<file path="src/rtl/timer_irq_source_if.sv">
// timer_irq_source_if -- data-memory bus bundle between the CPU load/store
// path (master) and the memory-mapped interval timer (slave).
//   MemRd     : read strobe from the lw decode
//   MemWr     : write strobe from the sw decode
//   Addr      : word-aligned byte address
//   WriteData : store data
//   ReadData  : load data, combinational from the slave
interface timer_irq_source_if;
  logic        MemRd;
  logic        MemWr;
  logic [31:0] Addr;
  logic [31:0] WriteData;
  logic [31:0] ReadData;

  modport master (output MemRd, MemWr, Addr, WriteData, input  ReadData);
  modport slave  (input  MemRd, MemWr, Addr, WriteData, output ReadData);
endinterface

</file>
<file path="src/rtl/timer_irq_source.sv">
// timer_irq_source -- memory-mapped interval timer raising a sticky, level
// interrupt on counter overflow, plus a read-only count of timeouts.
// Ports:
//   clk   : system clock, rising edge
//   reset : asynchronous, active-low reset
//   bus   : data-memory bus (slave side): MemRd/MemWr/Addr/WriteData/ReadData
//   IRQ   : interrupt request, equals TCON.ST
// Register window at BASE: +0 TH, +4 TL, +8 TCON[2:0] = {ST,IE,EN}, +C TCNT.
module timer_irq_source #(
  parameter logic [31:0] BASE  = 32'h4000_0000,
  parameter int          CNT_W = 8
) (
  input  logic                 clk,
  input  logic                 reset,
  timer_irq_source_if.slave    bus,
  output logic                 IRQ
);

  localparam logic [1:0] IDX_TH   = 2'd0;
  localparam logic [1:0] IDX_TL   = 2'd1;
  localparam logic [1:0] IDX_TCON = 2'd2;
  localparam logic [1:0] IDX_TCNT = 2'd3;

  logic [31:0]      r_th;
  logic [31:0]      r_tl;
  logic             r_en;
  logic             r_ie;
  logic             r_st;
  logic [CNT_W-1:0] r_tcnt;

  logic       w_sel;
  logic [1:0] w_idx;
  logic       w_wr_th, w_wr_tl, w_wr_tcon, w_wr_tcnt;
  logic       w_timeout;
  logic       w_unused;

  // Word select inside the 16-byte window; byte offset bits are don't-care.
  assign w_sel    = (bus.Addr[31:4] == BASE[31:4]);
  assign w_idx    = bus.Addr[3:2];
  assign w_unused = ^bus.Addr[1:0];

  assign w_wr_th   = bus.MemWr & w_sel & (w_idx == IDX_TH);
  assign w_wr_tl   = bus.MemWr & w_sel & (w_idx == IDX_TL);
  assign w_wr_tcon = bus.MemWr & w_sel & (w_idx == IDX_TCON);
  assign w_wr_tcnt = bus.MemWr & w_sel & (w_idx == IDX_TCNT);

  // Overflow is judged on the current (pre-edge) EN and TL.
  assign w_timeout = r_en & (r_tl == 32'hFFFF_FFFF);

  // TH: plain software register. A write in a timeout cycle lands after the
  // reload below has already sampled the old value.
  always_ff @(posedge clk or negedge reset) begin
    if (!reset)       r_th <= '0;
    else if (w_wr_th) r_th <= bus.WriteData;
  end

  // TL: software write beats both reload and increment.
  always_ff @(posedge clk or negedge reset) begin
    if (!reset)         r_tl <= '0;
    else if (w_wr_tl)   r_tl <= bus.WriteData;
    else if (w_timeout) r_tl <= r_th;
    else if (r_en)      r_tl <= r_tl + 32'd1;
  end

  // TCON: a write replaces all three bits, but a simultaneous enabled timeout
  // is OR-ed into ST so that a clear racing an overflow never loses it.
  always_ff @(posedge clk or negedge reset) begin
    if (!reset) begin
      r_en <= 1'b0;
      r_ie <= 1'b0;
      r_st <= 1'b0;
    end else if (w_wr_tcon) begin
      r_en <= bus.WriteData[0];
      r_ie <= bus.WriteData[1];
      r_st <= bus.WriteData[2] | (w_timeout & r_ie);
    end else if (w_timeout && r_ie) begin
      r_st <= 1'b1;
    end
  end

  // TCNT: free-wrapping timeout count; any write clears it and wins.
  always_ff @(posedge clk or negedge reset) begin
    if (!reset)         r_tcnt <= '0;
    else if (w_wr_tcnt) r_tcnt <= '0;
    else if (w_timeout) r_tcnt <= r_tcnt + 1'b1;
  end

  assign IRQ = r_st;

  always_comb begin
    bus.ReadData = 32'h0;
    if (bus.MemRd && w_sel) begin
      unique case (w_idx)
        IDX_TH:   bus.ReadData = r_th;
        IDX_TL:   bus.ReadData = r_tl;
        IDX_TCON: bus.ReadData = {29'h0, r_st, r_ie, r_en};
        IDX_TCNT: bus.ReadData = 32'(r_tcnt);
        default:  bus.ReadData = 32'h0;
      endcase
    end
  end

endmodule

</file>
<file path="src/flat_wrapper.sv">
// flat-port wrapper written by rule: the top's interface ports become plain ports
module timer_irq_source_flat 
#(
  parameter logic [31:0] BASE  = 32'h4000_0000,
  parameter int          CNT_W = 8
)
  (clk, reset, IRQ, bus_MemRd, bus_MemWr, bus_Addr, bus_WriteData, bus_ReadData);
  timer_irq_source_if bus_i ();
  input  logic clk;
  input  logic reset;
  output logic IRQ;
  input wire logic [$bits(bus_i.MemRd)-1:0] bus_MemRd;
  input wire logic [$bits(bus_i.MemWr)-1:0] bus_MemWr;
  input wire logic [$bits(bus_i.Addr)-1:0] bus_Addr;
  input wire logic [$bits(bus_i.WriteData)-1:0] bus_WriteData;
  output wire logic [$bits(bus_i.ReadData)-1:0] bus_ReadData;
  assign bus_i.MemRd = bus_MemRd;
  assign bus_i.MemWr = bus_MemWr;
  assign bus_i.Addr = bus_Addr;
  assign bus_i.WriteData = bus_WriteData;
  assign bus_ReadData = bus_i.ReadData;
  timer_irq_source #(.BASE(BASE), .CNT_W(CNT_W)) u_core (.clk(clk), .reset(reset), .bus(bus_i), .IRQ(IRQ));
endmodule
</file>
<file path="config.mk">
export PLATFORM = asap7
export DESIGN_NAME = timer_irq_source_flat
export DESIGN_NICKNAME = d
export VERILOG_FILES = /design/src/rtl/timer_irq_source_if.sv /design/src/rtl/timer_irq_source.sv /design/src/flat_wrapper.sv
export SDC_FILE = /design/constraint.sdc
export NUM_CORES = 1
export LEC_CHECK = 0
export BUFFER_PORTS_ARGS = -buffer_cell BUFx2_ASAP7_75t_R
export CELL_PAD_IN_SITES_DETAIL_PLACEMENT = 0
export CELL_PAD_IN_SITES_GLOBAL_PLACEMENT = 1
export CORE_MARGIN = 1.2
export CORE_UTILIZATION = 32
export CORNER = BC
export DETAILED_ROUTE_END_ITERATION = 16
export GPL_TIMING_DRIVEN = 1
export PLACE_DENSITY = 0.61
export SLEW_MARGIN = 20
export SYNTH_ARGS = -nofsm -noshare
export SYNTH_HDL_FRONTEND = slang
export SYNTH_SLANG_ARGS = --single-unit
</file>
<file path="constraint.sdc">
# times in ps, capacitances in fF
create_clock -name clk -period 230 [get_ports clk]
set_clock_uncertainty 5 [all_clocks]
set_input_delay 34.5 -clock clk [delete_from_list [all_inputs] [get_ports clk]]
set_output_delay 34.5 -clock clk [all_outputs]
set_load 3 [all_outputs]
</file>
<file path="asap7_excerpts/config.mk">
# Excerpt of asap7/config.mk
# A value set with ?= is a default, which the design's own settings replace.
export DONT_USE_CELLS          = *x1p*_ASAP7* *xp*_ASAP7*
export DONT_USE_CELLS          += SDF* ICG*
export MIN_ROUTING_LAYER       ?= M2
export MIN_CLK_ROUTING_LAYER   ?= M4
export MAX_ROUTING_LAYER       ?= M7
</file>
<file path="asap7_excerpts/tech.lef">
# Excerpt of asap7/lef/asap7_tech_1x_201209.lef
LAYER M2
  TYPE ROUTING ;
  DIRECTION HORIZONTAL ;
  WIDTH 0.018 ;
  PITCH 0.045 0.036 ;
END M2
LAYER M3
  TYPE ROUTING ;
  DIRECTION VERTICAL ;
  PITCH 0.036 ;
  WIDTH 0.018 ;
END M3
LAYER M4
  TYPE ROUTING ;
  DIRECTION HORIZONTAL ;
  PITCH 0.048 ;
  WIDTH 0.024 ;
END M4
LAYER M5
  TYPE ROUTING ;
  DIRECTION VERTICAL ;
  PITCH 0.048 ;
  WIDTH 0.024 ;
END M5
LAYER M6
  TYPE ROUTING ;
  DIRECTION HORIZONTAL ;
  PITCH 0.064 ;
  WIDTH 0.032 ;
END M6
LAYER M7
  TYPE ROUTING ;
  DIRECTION VERTICAL ;
  PITCH 0.064 ;
  WIDTH 0.032 ;
  TYPE ROUTING ;
  DIRECTION VERTICAL ;
END M7
# Excerpt of asap7/lef/asap7sc7p5t_28_R_1x_220121a.lef
SITE asap7sc7p5t
  CLASS CORE ;
  SIZE 0.054 BY 0.270 ;
END asap7sc7p5t
</file>
<file path="asap7_excerpts/setRC.tcl">
# Excerpt of asap7/setRC.tcl
# kohm/um and fF/um, for estimates until the routed wires are extracted.
set_layer_rc -layer M2 -resistance 4.62311E-02 -capacitance 1.84542E-01
set_layer_rc -layer M3 -resistance 3.63251E-02 -capacitance 1.53955E-01
set_layer_rc -layer M4 -resistance 2.03083E-02 -capacitance 1.89434E-01
set_layer_rc -layer M5 -resistance 1.93005E-02 -capacitance 1.71593E-01
set_layer_rc -layer M6 -resistance 1.18619E-02 -capacitance 1.76146E-01
set_layer_rc -layer M7 -resistance 1.25311E-02 -capacitance 1.47030E-01
set_wire_rc -signal -resistance 3.23151E-02 -capacitance 1.73323E-01
set_wire_rc -clock -resistance 5.13971E-02 -capacitance 1.44549E-01
</file>
<file path="asap7_excerpts/cells.lib">
/* Parts of the Liberty data used for synthesis and timing (excerpt, values as in the source). It
   holds, for a selection of cell families, the type with the most instances after synthesis of run
   1. Some cells of the worst setup path after layout of run 1 are included. Some of that path's
   arcs have their delay table, in full. Where several tables fit an arc's edges, the slowest sets
   its delay; tables that set no delay on this path are left out. All files have the units and
   conditions of the first. Everything else is left out. */
/* asap7/lib/NLDM/asap7sc7p5t_INVBUF_RVT_FF_nldm_220122.lib.gz */
library (asap7sc7p5t_INVBUF_RVT_FF_nldm_211120) {
  delay_model : table_lookup;
  capacitive_load_unit (1,ff);
  leakage_power_unit : "1pW";
  time_unit : "1ps";
  voltage_unit : "1V";
  input_threshold_pct_fall : 50;
  input_threshold_pct_rise : 50;
  nom_temperature : 0;
  nom_voltage : 0.77;
  output_threshold_pct_fall : 50;
  output_threshold_pct_rise : 50;
  slew_lower_threshold_pct_fall : 10;
  slew_lower_threshold_pct_rise : 10;
  slew_upper_threshold_pct_fall : 90;
  slew_upper_threshold_pct_rise : 90;
  operating_conditions (PVT_0P77V_0C) {
    process : 1;
    temperature : 0;
    voltage : 0.77;
  }
  lu_table_template (delay_template_7x7_x1) {
    variable_1 : input_net_transition;
    variable_2 : total_output_net_capacitance;
  }
  cell (BUFx6f_ASAP7_75t_R) {
    area : 0.1458;
    pin (Y) {
      direction : output;
      function : "A";
      timing () {
        related_pin : "A";
        timing_sense : positive_unate;
        timing_type : combinational;
        cell_rise (delay_template_7x7_x1) {
          index_1 ("5, 10, 20, 40, 80, 160, 320");
          index_2 ("2.88, 5.76, 11.52, 23.04, 46.08, 92.16, 184.32");
          values ( \
            "11.1796, 12.8783, 15.8158, 21.211, 31.6714, 52.4367, 93.878", \
            "12.7552, 14.4453, 17.3573, 22.7503, 33.1754, 54.0266, 95.4381", \
            "15.2904, 17.0001, 19.9247, 25.3504, 35.7968, 56.5456, 97.9057", \
            "18.7636, 20.5212, 23.5191, 28.9429, 39.4394, 60.216, 101.649", \
            "23.2679, 25.1298, 28.2278, 33.6601, 44.03, 64.9119, 106.453", \
            "28.7549, 30.8306, 34.1025, 39.6278, 50.11, 70.8639, 112.367", \
            "34.8474, 37.2272, 40.9109, 46.8083, 57.3144, 77.7961, 119.399" \
          );
        }
      }
    }
    pin (A) {
      direction : input;
      capacitance : 1.33316;
      rise_capacitance : 1.33316;
      fall_capacitance : 1.32962;
    }
  }
  cell (INVx1_ASAP7_75t_R) {
    area : 0.04374;
    leakage_power () {
      value : 32.6162;
    }
    pin (Y) {
      direction : output;
      function : "!A";
    }
    pin (A) {
      direction : input;
      capacitance : 0.683716;
      rise_capacitance : 0.683678;
      fall_capacitance : 0.683716;
    }
  }
}
/* asap7/lib/NLDM/asap7sc7p5t_OA_RVT_FF_nldm_211120.lib.gz */
library (asap7sc7p5t_OA_RVT_FF_nldm_211120) {
  lu_table_template (delay_template_7x7_x1) {
    variable_1 : input_net_transition;
    variable_2 : total_output_net_capacitance;
  }
  cell (OA211x2_ASAP7_75t_R) {
    area : 0.11664;
    leakage_power () {
      value : 109.87;
    }
    pin (Y) {
      direction : output;
      function : "(A1 * B * C) + (A2 * B * C)";
      timing () {
        related_pin : "C";
        timing_sense : positive_unate;
        timing_type : combinational;
        when : "(A1 * !A2 * B)";
        cell_rise (delay_template_7x7_x1) {
          index_1 ("5, 10, 20, 40, 80, 160, 320");
          index_2 ("1.44, 2.88, 5.76, 11.52, 23.04, 46.08, 92.16");
          values ( \
            "20.1835, 23.0649, 27.8431, 36.1717, 51.6975, 82.0928, 142.643", \
            "20.9652, 23.8461, 28.6242, 36.9499, 52.4882, 82.8829, 143.434", \
            "22.3236, 25.1895, 29.9572, 38.2883, 53.8233, 84.2175, 144.767", \
            "24.4322, 27.3578, 32.189, 40.579, 56.1296, 86.5249, 147.072", \
            "27.3216, 30.3027, 35.2311, 43.6809, 59.3364, 89.784, 150.368", \
            "30.6664, 33.7956, 38.8973, 47.5049, 63.2031, 93.6622, 154.339", \
            "32.2496, 35.7184, 41.1162, 50.001, 65.8788, 96.4261, 157.123" \
          );
        }
      }
    }
    pin (A1) {
      direction : input;
      capacitance : 0.541166;
      rise_capacitance : 0.536639;
      fall_capacitance : 0.541166;
    }
    pin (A2) {
      direction : input;
      capacitance : 0.570419;
      rise_capacitance : 0.570067;
      fall_capacitance : 0.570419;
    }
    pin (B) {
      direction : input;
      capacitance : 0.437017;
      rise_capacitance : 0.437017;
      fall_capacitance : 0.430291;
    }
    pin (C) {
      direction : input;
      capacitance : 0.447261;
      rise_capacitance : 0.447261;
      fall_capacitance : 0.439142;
    }
  }
}
/* asap7/lib/NLDM/asap7sc7p5t_SIMPLE_RVT_FF_nldm_211120.lib.gz */
library (asap7sc7p5t_SIMPLE_RVT_FF_nldm_250407) {
  lu_table_template (delay_template_7x7) {
    variable_1 : input_net_transition;
    variable_2 : total_output_net_capacitance;
  }
  cell (NAND2x1_ASAP7_75t_R) {
    area : 0.08748;
    cell_leakage_power : 73.0228;
    leakage_power () {
      value : 73.0228;
    }
    pin (Y) {
      direction : output;
      function : "(!A) + (!B)";
    }
    pin (A) {
      direction : input;
      capacitance : 1.07898;
      rise_capacitance : 1.07898;
      fall_capacitance : 1.04531;
    }
    pin (B) {
      direction : input;
      capacitance : 1.08055;
      rise_capacitance : 1.07894;
      fall_capacitance : 1.08055;
    }
  }
  cell (OR5x1_ASAP7_75t_R) {
    area : 0.11664;
    pin (Y) {
      direction : output;
      function : "(A) + (B) + (C) + (D) + (E)";
      timing () {
        related_pin : "A";
        timing_sense : positive_unate;
        timing_type : combinational;
        cell_fall (delay_template_7x7) {
          index_1 ("5, 10, 20, 40, 80, 160, 320");
          index_2 ("0.72, 1.44, 2.88, 5.76, 11.52, 23.04, 46.08");
          values ( \
            "24.8194, 27.9999, 33.1568, 41.6579, 56.3827, 83.6684, 137.092", \
            "25.8202, 29.002, 34.1527, 42.6577, 57.3906, 84.6676, 138.089", \
            "28.3299, 31.511, 36.6507, 45.1517, 59.8698, 87.1713, 140.596", \
            "33.325, 36.5633, 41.723, 50.2192, 64.9971, 92.2677, 145.692", \
            "40.8286, 43.9722, 49.1674, 57.8134, 72.8704, 100.342, 153.745", \
            "52.126, 55.4229, 60.6812, 69.2225, 84.1494, 111.89, 165.642", \
            "69.5679, 73.1669, 78.7508, 87.554, 102.501, 129.991, 183.79" \
          );
        }
      }
    }
    pin (A) {
      direction : input;
      capacitance : 0.56734;
      rise_capacitance : 0.56734;
      fall_capacitance : 0.565436;
    }
    pin (B) {
      direction : input;
      capacitance : 0.522478;
      rise_capacitance : 0.511084;
      fall_capacitance : 0.522478;
    }
    pin (C) {
      direction : input;
      capacitance : 0.520474;
      rise_capacitance : 0.508527;
      fall_capacitance : 0.520474;
    }
    pin (D) {
      direction : input;
      capacitance : 0.52088;
      rise_capacitance : 0.508005;
      fall_capacitance : 0.52088;
    }
    pin (E) {
      direction : input;
      capacitance : 0.561649;
      rise_capacitance : 0.547954;
      fall_capacitance : 0.561649;
    }
  }
}
/* asap7/lib/NLDM/asap7sc7p5t_SEQ_RVT_FF_nldm_220123.lib */
library (asap7sc7p5t_SEQ_RVT_FF_nldm_220123) {
  cell (DFFASRHQNx1_ASAP7_75t_R) {
    area : 0.37908;
    leakage_power () {
      value : 190.671;
    }
    pin (QN) {
      direction : output;
      function : "IQN";
    }
    pin (CLK) {
      direction : input;
      capacitance : 0.503152;
      rise_capacitance : 0.503152;
      fall_capacitance : 0.502958;
    }
    pin (D) {
      direction : input;
      capacitance : 0.623429;
      rise_capacitance : 0.623429;
      fall_capacitance : 0.620511;
    }
    pin (RESETN) {
      direction : input;
      capacitance : 0.802909;
      rise_capacitance : 0.802909;
      fall_capacitance : 0.800303;
    }
    pin (SETN) {
      direction : input;
      capacitance : 1.16446;
      rise_capacitance : 1.16211;
      fall_capacitance : 1.16446;
    }
    ff (IQN,IQNN) {
      clear : "!SETN";
      clocked_on : "CLK";
      next_state : "!D";
      preset : "!RESETN";
    }
  }
}
</file>
# Cells and area after synthesis of run 1, for the excerpt's cell types

Cells by type:

| cell                          | count | area (µm²) |
|---|---|---|
| DFFASRHQNx1                   | 75    | 28.431 |
| NAND2x1                       | 70    | 6.124 |
| INVx1                         | 55    | 2.406 |
| OA211x2                       | 48    | 5.599 |
| OR5x1                         | 10    | 1.166 |
| BUFx6f                        | 7     | 1.021 |
| types not in the excerpt (30) | 280   | 29.145 |
| all cells                     | 545   | 73.891 |

# Cell delays on the worst setup path of the routed design of run 1

Loads are pin plus wire capacitance. Wire resistance can move a delay away from a plain table lookup.

Path kind: input-to-output
Input arrival: 34.5 ps

Arc by arc:

| cell    | pins   | edge in and out | wire delay to the input (ps) | input transition (ps) | output load (fF) | arc delay (ps) | output arrival (ps) |
|---|---|---|---|---|---|---|---|
| BUFx6f  | A to Y | fall to fall    | 0.1                          | 0.4                   | 0.76             | 8.9            | 43.5 |
| OR4x1   | D to Y | fall to fall    | 0.1                          | 4.0                   | 0.73             | 25.3           | 68.9 |
| OR5x1   | A to Y | fall to fall    | 0.1                          | 9.8                   | 0.70             | 25.7           | 94.6 |
| OR4x2   | C to Y | fall to fall    | 0.1                          | 11.0                  | 3.62             | 36.6           | 131.2 |
| NOR2x2  | A to Y | fall to rise    | 0.7                          | 18.6                  | 8.39             | 18.3           | 150.2 |
| AND2x4  | A to Y | rise to rise    | 2.8                          | 31.4                  | 4.95             | 19.9           | 172.9 |
| OA211x2 | C to Y | rise to rise    | 0.3                          | 13.0                  | 2.32             | 23.0           | 196.2 |
| BUFx6f  | A to Y | rise to rise    | 0.5                          | 13.8                  | 3.26             | 13.8           | 210.5 |

Data arrival time: 210.9 ps
Data required time: 190.5 ps
Setup slack: -20.4 ps

==> results_dict.tcl, run 1 <==
set metrics [dict create \
    outcome "finished with violations" \
    violations "negative setup slack" \
    ctsRootBufferMaster "BUFx4" \
    ctsHtreeMaxLevel 3 \
    worst_setup_path_end_kind "output port" \
    tritoncts_clock_tree "built" \
    die_h_um 17.6 \
    port_buffers 98 \
    pin_count 101 \
    insertion_delay_to_the_later_sink_of_the_worst_skew_pair_ps 49 \
    synth_seq_area_share_pct 38.5 \
    timing.critical_path.arrival_ps 211 \
    grt_start_max_net_pins 34 \
    post_synth_num_cell_types 36 \
    vdd_ir_drop_max_uv 2350 \
    most-common-layout-cells "100 x BUFx2, 79 x BUFx3, 75 x DFFASRHQNx1, 75 x TIEHIx1, 62 x NAND2x1" \
    die_x_um 17.6 \
    grt_use_total_pct 8.11 \
    layout.area.seq_um2 28.4 \
    most_common_cell_after_layout_fill_and_taps_aside "BUFx2" \
    period_needed_ps 250 \
    filler_cells 1188 \
    tns_ps -833 \
    leakagePower_uw 0.0719 \
    routed_wire_length_per_instance_um 2.19 \
    cts.path.max_buffers 2 \
    power_switching_uw 242 \
    postSynthCellCount 545 \
    finalSetupViolations 67 \
    drcViolationCount 0 \
    switching_share_pct 30.3 \
    flow.area_growth_from_synthesis_pct 36.9 \
    final_wirelength_um 2040 \
    grt_pass1_vias 6058 \
    clkTransAtPathRegs_ps 19 \
    drive_above_1_share_pct 46.8 \
    worst_slew_pin_slew_ps 101 \
    timing.critical_path.fanout_max 6 \
    fin_crit_sh_pct 109 \
    number_of_max_cap_violations 0 \
    floorplan.rows 55 \
    power.share.sequential_pct 43.9 \
    design.die.area_um2 310 \
    timing.final.ws_setup_ps -20.4 \
    antenna-diode-count 0 \
    dpl_worst_slack_ps -32.0 \
    design_power_total_uw 799 \
    report.final.slew_viol_count 0 \
    layout.nets 886 \
    clock_power_share_pct 44.3 \
    grt_remaining_overflow 0 \
    worst_path_required_ps 191 \
    ys_warn_count 1 \
    worstHoldPathType "in2reg" \
    design.core.area_um2 225 \
    maxClockFrequency_ghz 3.99 \
    detail_route.iter0.violations 125 \
    clock-sinks 75 \
    number_of_buffers_created_by_cts 9 \
    timing.hold.ws_ps 4.04 \
    first_pass_grt_wire_length_um 3160 \
    critPathLaunchType "input port" \
    yosys_register_bits 75 \
    syn_area_um2 73.9 \
    cell_internal_pwr_uw 556 \
    final-hold-violation-count 0 \
    multiInputGateArea_um2 40.6 \
    slew-limit-headroom_pct 68.5 \
    route.antenna.remaining_nets 0 \
    num_vias 6379 \
    power.density_mw_per_mm2 7890 \
    detailed_placement_wirelength_estimate_um 1480 \
    critPathKind "in2out" \
    viasPerCell 6.84 \
    rsz0062_at_grt "yes" \
    average_footprint_of_a_synthesized_cell_um2 0.136 \
    combinationalPowerShare_pct 11.9 \
    initial_utilization_pct 32.9 \
    gpl.final_weighted_congestion 0.573 \
    dr.pass1.iters 4 \
]
[timing repair]
| item | CTS | global route |
|---|---|---|
| setup endpoints to repair | 63 | 71 |
| gates resized for setup | 90 | 11 |
| pin swaps | 60 | 18 |
| hold buffers | 31 | 1 |
| endpoints found under the hold margin | 82 | 1 |
| setup buffers | 11 | 8 |
| cloned | 5 | 1 |
[critical path: stages]
cell and delay (ps):
BUFx6f 9, OR4x1 25, OR5x1 26, OR4x2 37
NOR2x2 18, AND2x4 20, OA211x2 23, BUFx6f 14
[area by class of cell]
cell class	instances	share of cell area, %
multi-input cells	375	40.1
flip-flops and latches	75	28.1
repair buffers	227	21.2
tie cells	75	3.24
well taps	110	3.17
inverters	55	2.38
clock buffers	13	1.50
clock inverters	3	0.245
[metal layers]
layer  GRT usage (%)  part of all wire [%]  wire, µm  vias up
M3              16.6                    49      1010      322
M2              18.7                    41       827     3597
M5              2.32                   2.9        60        0
M6                 0                     0         0        0
M7                 0                     0         0        -
M1                 -                     -         -     2404
M4              1.91                   7.2       147       56
[power by group through the flow]
stage               Sequential (µW)  Clock (µW)  Combinational, µW
floorplan                       361           0               36.8
CTS                             350         358               94.2
global placement                361           0               79.1
global route                    350         373                101
detailed placement              361           0               79.5
finish                          350         354               94.8
[synth_stat cells (all sizes together)]
library cell,n,area (µm²)
NOR3,2,0.321
AOI221,2,0.408
OAI21,15,1.75
AO221,8,1.17
AND2,9,0.846
AO21,33,2.89
OR2,10,0.875
OA211,48,5.60
AND3,19,1.69
TIEHI,1,0.0437
OR4,27,2.77
AO211,1,0.233
NOR2,18,1.63
AOI21,4,0.467
NAND2,70,6.12
XNOR2,8,1.30
BUF,42,3.64
AND5,1,0.117
OA21,39,3.98
AOI211,11,1.92
XOR2,4,0.642
DFFASRHQN,75,28.4
OR3,23,2.04
INV,55,2.41
AO22,8,1.05
OR5,10,1.17
AO31,1,0.233
OAI22,1,0.146
[metrics by stage]
stage / area, µm² / cells / utilization [%]
2_1_floorplan: 78.2 / 619 / -
3_3_place_gp: 91.5 / 861 / 40.8
3_5_place_dp: 91.5 / 861 / 40.8
4_1_cts: 100 / 924 / 44.6
5_1_grt: 101 / 933 / 45.1
6_report: 101 / 933 / 45.1
[state kept, by name, indices dropped and copies added (netlist names)]
name,count
u_core.r_tcnt,8
u_core.r_tl,32
u_core.r_th,32
u_core.IRQ,1
u_core.r_ie,1
u_core.r_en,1
[cells by family after synthesis]
kind of cell           after synthesis  share of synthesized area [%]
other                                1                         0.0592
XOR/XNOR                            12                           2.62
AO/OA/AOI/OAI                      171                           26.9
buffers and inverters               97                           8.19
AND/OR/NAND/NOR                    189                           23.8
flip-flops                          75                           38.5
[final timing paths]
check                             startpoint                to  slack, ps  depth (start not counted)
setup / recovery                bus_Addr[26]  bus_ReadData[11]        -20                          8
hold / removal             bus_WriteData[23]   u_core.r_tl[23]          4                          3
setup reg to reg              u_core.r_tl[6]   u_core.r_tl[12]        -17                          9
hold reg to reg              u_core.r_th[30]   u_core.r_th[30]         44                          2
max in group asynchronous              reset   u_core.r_tl[22]        145                          3
min in group asynchronous              reset   u_core.r_th[27]          5                          2
No activity file was read; power rests on OpenSTA's default activity.
==> run 2: changes to the inputs <==
--- a/config.mk
+++ b/config.mk
@@ -5,6 +5,7 @@
 export SDC_FILE = /design/constraint.sdc
 export NUM_CORES = 1
 export LEC_CHECK = 0
+export ABC_AREA = 1
 export BUFFER_PORTS_ARGS = -buffer_cell BUFx2_ASAP7_75t_R
 export CELL_PAD_IN_SITES_DETAIL_PLACEMENT = 0
 export CELL_PAD_IN_SITES_GLOBAL_PLACEMENT = 1
@@ -13,7 +14,7 @@
 export CORNER = BC
 export DETAILED_ROUTE_END_ITERATION = 16
 export GPL_TIMING_DRIVEN = 1
-export PLACE_DENSITY = 0.61
+export PLACE_DENSITY = 0.6
 export SLEW_MARGIN = 20
 export SYNTH_ARGS = -nofsm -noshare
 export SYNTH_HDL_FRONTEND = slang
==> results_dict.tcl, run 2 <==
set metrics [dict create \
    worst_slew_pin_slew_ps 145 \
    yosys_register_bits 75 \
    filler_cells 1752 \
    crit-reg2reg-launch "u_core.r_tl[1]" \
    fin_crit_sh_pct 98.6 \
    synth_xor_area_share_pct 2.43 \
    synthSimpleGateAreaFrac_pct 45.2 \
    ctsHtreeMaxLevel 3 \
    synth_seq_area_share_pct 28.7 \
    flow.area_growth_from_synthesis_pct 25.4 \
    grt_remaining_overflow 0 \
    gpl.final_weighted_congestion 0.551 \
    multiInputGateArea_um2 64.2 \
    critPathKind "reg2out" \
    most_common_cell_after_layout_fill_and_taps_aside "NOR2x1" \
    die_x_um 20.0 \
    worst_r2r_endpoint "u_core.r_tl[8]" \
    worst_hold_path.endpoint "u_core.r_th[26]" \
    dpl_worst_slack_ps -7.61 \
    outcome "finished, final reports clean" \
    area_leader_netlist "DFFASRHQNx1" \
    routed_wire_length_per_instance_um 2.16 \
    timing.final.ws_setup_ps 3.31 \
    postSynth.asyncResetShare_pct 100 \
    reg2reg_setup_slack_ps 5 \
    cell_internal_pwr_uw 559 \
    vdd_ir_drop_max_uv 2560 \
    most-common-layout-cells "158 x NOR2x1, 130 x BUFx2, 124 x NAND2x1" \
    worst_path_required_ps 191 \
    slew-limit-headroom_pct 54.7 \
    dr.pass1.iters 2 \
    power.density_mw_per_mm2 6700 \
    synth_top_flop_cell "DFFASRHQNx1" \
    number_of_buffers_created_by_cts 9 \
    antenna-diode-count 0 \
    design_power_total_uw 832 \
    ctsRootBufferMaster "BUFx4" \
    hold_depth 3 \
    first_pass_grt_wire_length_um 3930 \
    final-hold-violation-count 0 \
    synth.top_cells.by_area "DFFASRHQNx1 29%, NOR2x1 14%, NAND2x1 12%" \
    post_synth_num_cell_types 33 \
    final_wirelength_um 2580 \
    die_h_um 20.0 \
    timing.critical_path.arrival_ps 187 \
    main_combinational_cell_family_by_area_after_synthesis "simple AND/OR/NAND/NOR gates" \
    clock_power_share_pct 44.3 \
    power.share.sequential_pct 39.8 \
    synth_compound_area_share_pct 16.4 \
    leading_cell_type_by_number_of_instances_after_synthesis "NOR2x1" \
    floorplan.rows 64 \
    switching_share_pct 32.7 \
    viasPerCell 6.38 \
    maxClockFrequency_ghz 4.41 \
    design.die.area_um2 400 \
    layout.nets 1131 \
    pin_count 101 \
    synth_top_cells_by_count "161 x NOR2x1, 133 x NAND2x1, 87 x INVx1, 75 x DFFASRHQNx1, 52 x NAND3x1" \
    detailed_placement_wirelength_estimate_um 2030 \
    initial_utilization_pct 32.8 \
    grt_start_max_net_pins 76 \
    clock-sinks 75 \
    grt_pass1_vias 7243 \
    worst_setup_path_end_kind "output port" \
    synthDominantCellAreaShare_pct 28.7 \
    insertion_delay_to_the_later_sink_of_the_worst_skew_pair_ps 49 \
    num_vias 7623 \
    drive_above_1_share_pct 29.7 \
    synthAdderAreaFrac_pct 0 \
    cts.path.max_buffers 2 \
    rsz0062_at_grt "yes" \
    grt_use_total_pct 7.84 \
    clkTransAtPathRegs_ps 21 \
    largest_registers "u_core.r_th x32, u_core.r_tl x32, u_core.r_tcnt x8" \
    drcViolationCount 0 \
    min-delay-start "bus_WriteData[26]" \
    tritoncts_clock_tree "built" \
    report.final.slew_viol_count 0 \
    ys_warn_count 1 \
    detail_route.iter0.violations 115 \
    worstHoldPathType "in2reg" \
    syn_area_um2 99.0 \
    port_buffers 98 \
    number_of_max_cap_violations 0 \
    finalSetupViolations 0 \
    critPathLaunchType "flop" \
    average_footprint_of_a_synthesized_cell_um2 0.125 \
    design.core.area_um2 302 \
    leakagePower_uw 0.0752 \
    route.antenna.remaining_nets 0 \
    final_core_utilization_pct 41.1 \
    postSynthCellCount 793 \
    r2r_cells 11 \
    timing.critical_path.fanout_max 2 \
    power_switching_uw 272 \
    period_needed_ps 227 \
    layout.area.seq_um2 28.4 \
    combinationalPowerShare_pct 15.9 \
]
[run 2: final cells by class]
type / count / area share [%]
Clock buffer: 12 / 1.26
Clock inverter: 3 / 0.188
Inverter: 88 / 3.18
Multi-Input combinational cell: 592 / 51.7
Sequential cell: 75 / 22.9
Tap cell: 128 / 3.01
Tie cell: 75 / 2.64
Timing Repair Buffer: 222 / 15.1
[run 2: logic make-up after synthesis]
| kind of cell | after synthesis |
|---|---|
| flops | 75 |
| simple gates | 436 |
| other cells | 1 |
| xor+xnor | 15 |
| buf+inv | 125 |
| compound gates | 141 |
[run 2: worst max path at each step]
stage                        to  cells past startpoint       startpoint
2_1_floorplan    u_core.r_tl[6]                     10   u_core.r_tl[6]
3_3_place_gp   u_core.r_tcnt[5]                     12     bus_Addr[30]
3_5_place_dp   u_core.r_tcnt[5]                     12     bus_Addr[30]
4_1_cts         u_core.r_tl[20]                      9  u_core.r_tl[25]
5_1_grt          u_core.r_tl[8]                     11   u_core.r_tl[1]
6_report        bus_ReadData[1]                      7   u_core.r_tl[1]
[run 2: stage by stage]
stage	instance area (µm²)	setup TNS (ps)	hold WS, ps	std cells
detailed placement	118	-45.5	39.0	1134
floorplan	102	-14.8	12.6	867
global route	124	-14.2	0.0524	1195
global placement	118	-35.8	38.7	1134
finish	124	0	3.09	1195
CTS	122	0	1.86	1183
[run 2: worst max-delay path: stages, from the launching register on]
cell and delay (ps):
DFFASRHQNx1 45, BUFx3 18, INVx3 6, NAND2x1 6, OA211x2 25, OA21x2 14, NOR2x1 8, BUFx3 15
[run 2: power by group through the flow]
| stage | registers [µW] | clock network, µW | logic, µW |
|---|---|---|---|
| floorplan | 341 | 0 | 61.9 |
| global route | 331 | 389 | 140 |
| finish | 331 | 369 | 132 |
| detailed placement | 341 | 0 | 120 |
| global placement | 341 | 0 | 120 |
| CTS | 331 | 374 | 132 |
[run 2: metal layers]
metal	GRT usage, %	wire length (µm)	vias up
M6	0	0	0
M1	-	-	3009
M2	18.3	1090	4291
M7	0	0	-
M5	1.60	55	0
M4	1.89	154	52
M3	16.1	1280	271
[run 2: timing repair]
action	in CTS	in global routing
hold buffers	33	1
resized for setup	3	19
endpoints found under the setup margin	4	34
setup buffers	1	11
endpoints found under the hold margin	40	2
pin swaps	2	9
==> run 3: changes to the inputs <==
--- a/config.mk
+++ b/config.mk
@@ -14,7 +14,7 @@
 export CORNER = BC
 export DETAILED_ROUTE_END_ITERATION = 16
 export GPL_TIMING_DRIVEN = 1
-export PLACE_DENSITY = 0.6
+export PLACE_DENSITY = 0.58
 export SLEW_MARGIN = 20
 export SYNTH_ARGS = -nofsm -noshare
 export SYNTH_HDL_FRONTEND = slang
==> constraint.sdc (replaced) <==
# times in ps, capacitances in fF
create_clock -name clk -period 284 [get_ports clk]
set_clock_uncertainty 5 [all_clocks]
set_input_delay 42.6 -clock clk [delete_from_list [all_inputs] [get_ports clk]]
set_output_delay 42.6 -clock clk [all_outputs]
set_load 3 [all_outputs]
==> results_dict.tcl, run 3 (same netlist as run 2, synthesis figures left out) <==
set metrics [dict create \
    grt_pass1_vias 7110 \
    cts.repair.resized 0 \
    grt_start_max_net_pins 33 \
    most-common-layout-cells "160 x NOR2x1, 133 x NAND2x1, 130 x BUFx2" \
    ctsHtreeMaxLevel 3 \
    power.density_mw_per_mm2 5450 \
    critPathSlowestCell "DFFASRHQNx1" \
    worstHoldPathType "in2reg" \
    crit_family "simple AND/OR/NAND/NOR gates" \
    cts.path.max_buffers 2 \
    fin_crit_sh_pct 89.9 \
    final-hold-violation-count 0 \
    final_core_utilization_pct 39.0 \
    die_x_um 20.0 \
    critPathLaunchType "flop" \
    floorplan.rows 64 \
    num_vias 7400 \
    post-cts-setup-buffers 0 \
    tns_ps 0 \
    slew-limit-headroom_pct 63.0 \
    worst_slew_pin_slew_ps 118 \
    gpl.final_weighted_congestion 0.569 \
    insertion_delay_to_the_later_sink_of_the_worst_skew_pair_ps 50 \
    initial_utilization_pct 32.8 \
    ctsRootBufferMaster "BUFx4" \
    period_needed_ps 255 \
    cp_slowest_stage_delay_ps 55 \
    flow.area_growth_from_synthesis_pct 19.1 \
    dr.pass1.iters 4 \
    wl_m2_um 1100 \
    port_buffers 98 \
    critPathKind "reg2reg" \
    outcome "finished, final reports clean" \
    most_common_cell_after_layout_fill_and_taps_aside "NOR2x1" \
    worst_path_required_ps 314 \
    critPathBufInv 1 \
    filler_cells 1737 \
    first_pass_grt_wire_length_um 3990 \
    largest_registers "u_core.r_th x32, u_core.r_tl x32, u_core.r_tcnt x8" \
    detailed_placement_wirelength_estimate_um 2030 \
    route.antenna.remaining_nets 0 \
    routed_wire_length_per_instance_um 2.29 \
    number_of_max_cap_violations 0 \
    drcViolationCount 0 \
    pin_count 101 \
    layout.nets 1079 \
    clkTransAtPathRegs_ps 20 \
    maxClockFrequency_ghz 3.92 \
    design.core.area_um2 302 \
    detail_route.iter0.violations 135 \
    final_wirelength_um 2610 \
    multiInputGateArea_um2 63.5 \
    antenna-diode-count 0 \
    cp_cell_sequence "NOR2x2 -> NAND2x2 -> NOR2x2 -> NAND3x2 -> NOR2x2 -> BUFx6f -> NAND2x1 -> NAND3x1 -> NAND2x2" \
    finalSetupViolations 0 \
    drive_above_1_share_pct 24.5 \
    viasPerCell 6.47 \
    vdd_ir_drop_max_uv 1570 \
    leakagePower_uw 0.0658 \
    grt_use_total_pct 7.98 \
    clock-sinks 75 \
    timing.critical_path.arrival_ps 285 \
    rsz0062_at_grt "no" \
    critical-path-top-cell-by-count "NOR2x2" \
    layout.area.seq_um2 28.4 \
    timing.critical_path.fanout_max 10 \
    die_h_um 20.0 \
    grt_remaining_overflow 0 \
    design.die.area_um2 400 \
    report.final.slew_viol_count 0 \
    worst_setup_path_end_kind "flop" \
    timing.hold.ws_ps 3.62 \
    tritoncts_clock_tree "built" \
    m4WireLength_um 165 \
    dr_wl_m3_um 1280 \
    number_of_buffers_created_by_cts 9 \
]
[run 3: cell types whose count changed in the layout (fill, tap and decap cells not counted), sizes merged]
cell  before  now
BUF      234  181
INV       91   92
[run 3: through the flow]
step / setup WS [ps] / area, µm² / cells / total power [µW]
after global placement: 30.2 / 114 / 1097 / 373
final: 28.7 / 118 / 1143 / 642
after CTS: 29.3 / 118 / 1139 / 648
after floorplan: 47.3 / 102 / 867 / 326
after global routing: 18.9 / 118 / 1143 / 664
after detailed placement: 29.2 / 114 / 1097 / 373
[run 3: report_power, final]
part	internal [µW]	switching, µW	total [µW]
clock	112	158	270
sequential	268	0.0000531	268
combinational	38.9	66.2	105
total	418	224	642
[run 3: final timing paths]
| kind | endpoint | startpoint | cells after the start | slack [ps] |
|---|---|---|---|---|
| hold / removal | u_core.r_th[22] | bus_WriteData[22] | 2 | 4 |
| hold reg to reg | u_core.r_tcnt[3] | u_core.r_tcnt[3] | 1 | 40 |
| min in group asynchronous | u_core.r_tl[24] | reset | 2 | 12 |
| setup / recovery | u_core.r_tl[7] | u_core.r_tl[1] | 9 | 29 |
| setup reg to reg | u_core.r_tl[7] | u_core.r_tl[1] | 9 | 29 |
| max in group asynchronous | u_core.r_tl[29] | reset | 3 | 189 |
[run 3: cell type report]
type,count,share of cell area [%]
clock inverter,4,0.260
tap,128,3.16
tie,75,2.78
sequential,75,24.1
inverter,88,3.29
multi-input combinational,592,53.9
clock buffer,11,1.04
timing repair buffer,170,11.5
[run 3: layer usage]
layer  vias to the layer above  GRT usage [%]  part of all wire [%]
M4                          57           1.96                   6.3
M5                           0           1.69                   2.3
M2                        4164           18.6                    42
M6                           0              0                     0
M7                           -              0                     0
M1                        2906              -                     -
M3                         273           16.3                    49
[run 3: repair_timing]
action                     CTS  global route
setup endpoints to repair    0             0
hold endpoints to repair    27             6
hold buffers                27             4
